`config.mk`:
```
export PLATFORM = asap7
export DESIGN_NAME = bus_invert_receiver
export DESIGN_NICKNAME = d
export VERILOG_FILES = /design/src/rtl/bus_invert_receiver.sv
export SDC_FILE = /design/constraint.sdc
export NUM_CORES = 1
export LEC_CHECK = 0
export BUFFER_PORTS_ARGS = -buffer_cell BUFx2_ASAP7_75t_R
export CAP_MARGIN = 40
export CORE_MARGIN = 1.2
export CORE_UTILIZATION = 30
export CORNER = TC
export DETAILED_ROUTE_END_ITERATION = 12
export HOLD_SLACK_MARGIN = 2.0
export PLACE_DENSITY = 0.51
export SETUP_SLACK_MARGIN = 15.0
export SYNTH_ARGS = -nofsm -noshare
export SYNTH_HDL_FRONTEND = slang
export SYNTH_SLANG_ARGS = --single-unit
```
`constraint.sdc`:
```
# times in ps, capacitances in fF
create_clock -name clk -period 435 [get_ports clk]
set_input_delay 21.75 -clock clk [delete_from_list [all_inputs] [get_ports clk]]
set_output_delay 21.75 -clock clk [all_outputs]
set_load 5 [all_outputs]
```
`src/rtl/bus_invert_receiver.sv`:
```
`default_nettype none
// ============================================================================
//  Module      : bus_invert_receiver
//  Description : Receive side of a bus-invert link. Decodes each sampled word
//                (data XOR {WIDTH{invert}}), buffers it in a show-ahead FIFO
//                and hands it downstream over valid/ready. Words arriving on
//                a full FIFO are dropped and flagged with a sticky overflow.
//                Optional activity counters are built when the macro
//                BI_ACTIVITY_CNT_EN is defined; otherwise they read 0.
//  Revision    : 1.0 - initial release
// ============================================================================
module bus_invert_receiver #(
    parameter int WIDTH      = 8,
    parameter int FIFO_DEPTH = 4,
    parameter int CNT_W      = 16
) (
    input  logic                            clk,
    input  logic                            rst,
    input  logic                            bus_valid,
    input  logic [WIDTH-1:0]                bus_data,
    input  logic                            bus_invert,
    output logic                            out_valid,
    input  logic                            out_ready,
    output logic [WIDTH-1:0]                out_data,
    output logic [$clog2(FIFO_DEPTH):0]     fifo_level,
    output logic                            overflow,
    output logic [CNT_W-1:0]                link_toggles,
    output logic [CNT_W-1:0]                raw_toggles
);

    localparam int AW = $clog2(FIFO_DEPTH);

    logic [WIDTH-1:0] mem [FIFO_DEPTH];
    logic [AW:0]      wr_ptr;
    logic [AW:0]      rd_ptr;
    logic [WIDTH-1:0] decoded;
    logic             empty;
    logic             full;
    logic             pop;
    logic             push;
    logic             drop;

    assign decoded = bus_data ^ {WIDTH{bus_invert}};
    assign empty   = (wr_ptr == rd_ptr);
    assign full    = (wr_ptr[AW] != rd_ptr[AW]) && (wr_ptr[AW-1:0] == rd_ptr[AW-1:0]);
    // out_valid comes from registered pointers only, so out_ready never reaches an output
    assign pop     = out_valid && out_ready;
    // A pop on the same edge frees the slot, so a full FIFO can still accept
    assign push    = bus_valid && (!full || pop);
    assign drop    = bus_valid && full && !pop;

    assign out_valid  = !empty;
    assign out_data   = empty ? '0 : mem[rd_ptr[AW-1:0]];
    assign fifo_level = wr_ptr - rd_ptr;

    // Storage array; contents are only visible through out_data when non-empty
    always_ff @(posedge clk) begin
        if (push) begin
            mem[wr_ptr[AW-1:0]] <= decoded;
        end
    end

    // Pointer and sticky overflow update
    always_ff @(posedge clk or negedge rst) begin
        if (!rst) begin
            wr_ptr   <= '0;
            rd_ptr   <= '0;
            overflow <= 1'b0;
        end else begin
            if (push) wr_ptr <= wr_ptr + 1'b1;
            if (pop)  rd_ptr <= rd_ptr + 1'b1;
            if (drop) overflow <= 1'b1;
        end
    end

`ifdef BI_ACTIVITY_CNT_EN
    localparam int PW = $clog2(WIDTH + 2);

    logic [WIDTH:0]   prev_link;
    logic [WIDTH-1:0] prev_decoded;
    logic [CNT_W-1:0] link_cnt;
    logic [CNT_W-1:0] raw_cnt;
    logic [CNT_W:0]   link_sum;
    logic [CNT_W:0]   raw_sum;

    function automatic logic [PW-1:0] popcount(input logic [WIDTH:0] v);
        logic [PW-1:0] n;
        n = '0;
        for (int i = 0; i <= WIDTH; i++) begin
            n = n + PW'(v[i]);
        end
        return n;
    endfunction

    // Candidate counter values one bit wider so saturation can be detected
    always_comb begin
        link_sum = {1'b0, link_cnt} + (CNT_W+1)'(popcount({bus_invert, bus_data} ^ prev_link));
        raw_sum  = {1'b0, raw_cnt}  + (CNT_W+1)'(popcount({1'b0, decoded ^ prev_decoded}));
    end

    // Count wire activity on every sampled word, dropped words included
    always_ff @(posedge clk or negedge rst) begin
        if (!rst) begin
            prev_link    <= '0;
            prev_decoded <= '0;
            link_cnt     <= '0;
            raw_cnt      <= '0;
        end else if (bus_valid) begin
            prev_link    <= {bus_invert, bus_data};
            prev_decoded <= decoded;
            link_cnt     <= link_sum[CNT_W] ? {CNT_W{1'b1}} : link_sum[CNT_W-1:0];
            raw_cnt      <= raw_sum[CNT_W]  ? {CNT_W{1'b1}} : raw_sum[CNT_W-1:0];
        end
    end

    assign link_toggles = link_cnt;
    assign raw_toggles  = raw_cnt;
`else
    assign link_toggles = '0;
    assign raw_toggles  = '0;
`endif

endmodule
`default_nettype wire
```
==> metrics, run 1 <==
layer with the highest usage M2; Seq/Total Area, Yosys 0.360; die area 167 sq um; hpwl dp 487 um; post-synthesis register bit count 39; leak pwr ~26 nW; M4 Use GR 0.0198; WP data arrival 339 ps; most frequent cells in the layout 45 x BUFx2, 33 x AOI21x1, 32 x TIELOx1, 32 x DFFHQNx1, 24 x INVx1; R2R setup slack 103 ps; Ports 58; M3 Use GR 0.0879; required time of the critical path 413 ps; average wire per standard cell 1.69 um; Port Buffers 25; PwrDens a little over 20000 nW/um^2; slowest stage cell on the critical path DFFASRHQNx1; Max Cap Viol 0; Slew headroom 0.653; crit-path max cell delay 75 ps; NumNets Final a little over 300; Worst setup SP type flop; critical path class flop to output pin; Die X 12.9 um; post-CTS resize count 0; Clock Skew 6.70 ps; worst hold path class input port to flop; largest net degree at the start of global routing 34; CTS tree done; r2r startpoint rd_ptr[1]; Diodes inserted 0; CTS root buf BUFx2; Yosys top cell by area DFFHQNx1; first-pass GRT wire length 979 um; chip height 12.9 um; Post-CTS Setup Bufs 0; GPL Wtd Cong ~0.53; Worst setup EP type output pin; Core Rows 38; drt pass-1 iters 2; area of the mapped netlist 33.3 sq um; Tcrit/Tclk final 0.830; pre-CTS setup slack 106 ps; Routed Antenna Nets 0; worst reg2reg path depth 4; CP endpoint fifo_level[2]; outcome finished clean; worst hold start out_ready; Clock transition at path regs 35 ps; GR Overflow Total 0; Critical path origin rd_ptr[0]; Unique masters post-synth 27; Final WS setup 73.8 ps; clk sinks 39; M2 Use GR 0.0995; CTS H-Tree Depth 2; Tmin final 361 ps; most common cell after layout, fill and taps aside BUFx2; Hold-fix buffers, CTS 14; Peak VDD IR slightly above 5 mV; Synth area leaders DFFHQNx1 28%, AOI21x1 12%, BUFx2 9.4%; Mean Syn Cell Area 0.129 sq um; Core Area 107 sq um; fraction of layout cells with a size suffix above 1 0.349; Cells after Synth 258; Hold Vio Cnt, Final 0; critical path, cell by cell BUFx3 > INVx1 > NAND2x1 > FAx1 > XNOR2x2 > BUFx2; reg2reg end mem[2][6]; Max Clk Rate 2770 MHz; via/cell ratio between 5 and 6; CP max FO 33; vias in the first global route between 1500 and 2000; via count 2096; Initial Utilization 0.310; RSZ-0062 raised after global routing false; count of yosys warnings during synthesis 1; Setup-failing EPs final 0; Synth top area share 0.280; final wirelength 626 um; Longest Clk Path Bufs 2; Slew Limit Fails 0; final core utilization 0.341; initial drt markers 44; GRT Resource Usage Total 0.0462; drc violations 0; setup TNS 0 ps; P&R area growth vs syn 9.94%; later-pin clock latency in the skew report 55 ps; Power, Total roughly 0.74 mW; Worst-Margin Slew 111 ps; Num CTS Buffers 5
[routing by layer]
layer | share of wire | up-vias | wire [um]
M7 | 0 | - | 0
M6 | 0 | 0 | 0
M5 | 0.054 | 0 | 34
M4 | 0.10 | 29 | 63
M3 | 0.46 | 99 | 288
M2 | 0.38 | 1114 | 240
M1 | - | 854 | -
[where the power goes]
group	internal, mW	switching (mW)
Combinational	0.196	0.245
Clock	0.0159	0.0356
Sequential	0.199	0.0502
Total	0.410	0.331
[worst min-delay path by stage]
| stage | endpoint | slack [ps] | cells after the start |
|---|---|---|---|
| 2_1_floorplan | overflow | 0.6 | 0 |
| 4_1_cts | rd_ptr[0] | 11 | 4 |
| 3_3_place_gp | overflow | 22 | 1 |
| 6_report | rd_ptr[0] | 11 | 4 |
| 3_5_place_dp | overflow | 22 | 1 |
| 5_1_grt | rd_ptr[0] | 9 | 4 |
[cell usage after synthesis, drive strengths merged]
cell       number
BUF            49
AOI21          33
DFFHQN         32
INV            25
AND3           20
NAND2          19
OA21           17
OA211          16
XNOR2          16
AND4           10
DFFASRHQN       7
NOR2            3
OR3             2
OR4             2
XOR2            2
AND2            1
AO21            1
FA              1
TIEHI           1
TIELO           1
[kinds of logic (layout without fill, tap and decap cells)]
kind of cell               after synthesis  count (layout)  share of synthesized area
other                                    2              39                    0.00263
adders and majority gates                1               1                    0.00613
buffers and inverters                   74              74                      0.158
AOI/OAI and AO/OA                       67              67                      0.226
xor gates and xnor gates                18              18                     0.0875
and+or+nand+nor                         57              57                      0.160
DFF                                     39              39                      0.360
[through the flow]
stage / hold slack [ps] / instances / area, sq um
global route: 9.36 / 371 / 36.6
global placement: 21.9 / 349 / 35.0
CTS: 11.0 / 371 / 36.6
detailed placement: 21.9 / 349 / 35.0
finish: 11.5 / 371 / 36.6
floorplan: 0.587 / 295 / 34.9
[area by class of cell]
class	instances	area [sq um]
clock inverters	2	0.146
flip-flops and latches	39	12.0
tie cells	39	1.71
repair buffers	41	3.02
well taps	76	2.22
inverters	25	1.12
multi-input cells	143	16.0
clock buffers	6	0.437
fillers	555	70.9
[critical path, delay by kind of cell (launching register included)]
family / cells / cell delay, ps
buffers and inverters: 3 / 120
flip-flops: 1 / 75
XOR/XNOR: 1 / 44
AND/OR/NAND/NOR: 1 / 18
adder cells (fa/ha/maj): 1 / 27
[flip-flops by register name, summed over array words and instances (netlist names)]
signal / count
overflow: 1
mem: 32
wr_ptr: 3
rd_ptr: 3
(Power assumes the default switching activity.)
==> inputs of run 2 (changes only) <==
clock period = 380 ps   (was 435 ps; I/O delays follow)
==> metrics, run 2 (synthesis gave the netlist of run 1 again) <==
outcome finished clean; crit-path max cell delay 75 ps; drt pass-1 iters 2; Max Clk Rate 2900 MHz; Max Cap Viol 0; Tcrit/Tclk final 0.907; R2R setup slack roughly 74 ps; Setup-failing EPs final 0; largest net degree at the start of global routing 34; critical path, cell by cell BUFx4 > INVx2 > NAND2x1 > FAx1 > XNOR2x2 > BUFx2; vias in the first global route 2114; worst hold start out_ready; Clock Skew 4.20 ps; most common cell after layout, fill and taps aside BUFx2; Clock transition at path regs 35 ps; worst hold path class input port to flop; first-pass GRT wire length 1040 um; Diodes inserted 0; drc violations 0; GRT Resource Usage Total 0.0502; GPL Wtd Cong 0.524; Routed Antenna Nets 0; Port Buffers 25; Ports 58; Fin Hold WS 7.41 ps; Hold Path Sink rd_ptr[0]; reg2reg end mem[2][2]; leak pwr between 20 and 30 nW; Num CTS Buffers 5; Worst setup SP type flop; Hold Path Depth 4; WP data arrival 326 ps; fraction of layout cells with a size suffix above 1 0.357; Hold Vio Cnt, Final 0; die area 167 sq um; most frequent cells in the layout 44 x BUFx2, 33 x AOI21x1, 32 x TIELOx1, 32 x DFFHQNx1, 23 x INVx1; worst reg2reg path depth 6; CTS H-Tree Depth 2; CTS root buf BUFx2; via/cell ratio 5.80; via count 2163; later-pin clock latency in the skew report between 50 and 60 ps; Slew headroom 0.691; clk sinks 39; initial drt markers just over 40; slowest stage cell on the critical path DFFASRHQNx1; Die X 12.9 um; Core Rows 38; chip height about 13 um; setup TNS 0 ps; Slew Limit Fails 0; average wire per standard cell 1.80 um; Worst setup EP type output pin; Core Area 107 sq um; CP max FO 33; r2r startpoint wr_ptr[0]; PwrDens between 20000 and 25000 nW/um^2; Tmin final 345 ps; max reg flops 32; GR Overflow Total 0; hpwl dp 503 um; Initial Utilization 0.310; final wirelength 670 um; CTS tree done; Worst-Margin Slew 99.0 ps; RSZ-0062 raised after global routing false; critical path class flop to output pin; required time of the critical path 361 ps; Longest Clk Path Bufs 2; P&R area growth vs syn 11.2%; Peak VDD IR approximately 5.4 mV; NumNets Final 310
-- run 2: worst max path at each step --
stage              start             to  slack, ps  cells after the start
3_3_place_gp   rd_ptr[0]  fifo_level[2]         80                      6
5_1_grt        rd_ptr[0]  fifo_level[2]         22                      6
6_report       rd_ptr[0]  fifo_level[2]         35                      6
2_1_floorplan  wr_ptr[0]      mem[2][4]        111                      7
3_5_place_dp   wr_ptr[0]      mem[2][2]         82                      6
4_1_cts        rd_ptr[0]  fifo_level[2]         16                      6
-- run 2: worst max-delay path, delay by kind of cell (launching register included) --
kind | cells | cell delay (ps)
xor gates and xnor gates | 1 | 41
DFF | 1 | 75
adders and majority gates | 1 | 26
and+or+nand+nor | 1 | 16
buffers and inverters | 3 | 113
-- run 2: routing by layer --
metal | GRT usage | routed length, um
M7 | 0 | 0
M6 | 0 | 0
M5 | 0.0209 | 32
M4 | 0.0200 | 61
M3 | 0.0971 | 306
M2 | 0.108 | 269
-- run 2: report_power, final --
| group | internal [mW] | total [mW] | switching (mW) |
|---|---|---|---|
| Clock | 0.0303 | 0.0715 | 0.0413 |
| Combinational | 0.229 | 0.522 | 0.293 |
| Sequential | 0.227 | 0.278 | 0.0507 |
| Total | 0.486 | 0.871 | 0.385 |
-- run 2: area by class of cell --
type                    count  area [sq um]
tie cells                  39          1.71
clock buffers               7         0.685
repair buffers             43          3.27
flip-flops and latches     39          12.0
fillers                   558          70.4
inverters                  25          1.14
well taps                  76          2.22
clock inverters             1        0.0729
multi-input cells         143          16.0
-- run 2: what timing repair did --
action                     in CTS  in global routing
hold buffers                   14                  0
hold endpoints to repair       17                  0
gates resized for setup         0                  2
setup buffers                   0                  0
setup endpoints to repair       0                  2
-- run 2: stage by stage --
step | instance area [sq um] | total power [mW] | utilization | cells | worst slack, ps
CTS | 37.0 | 0.879 | 0.345 | 373 | 15.8
global route | 37.1 | 0.910 | 0.345 | 373 | 21.7
finish | 37.1 | 0.871 | 0.345 | 373 | 35.4
floorplan | 34.9 | 0.738 | - | 295 | 111
global placement | 35.3 | 0.809 | 0.328 | 351 | 80.1
detailed placement | 35.3 | 0.809 | 0.328 | 351 | 82.1
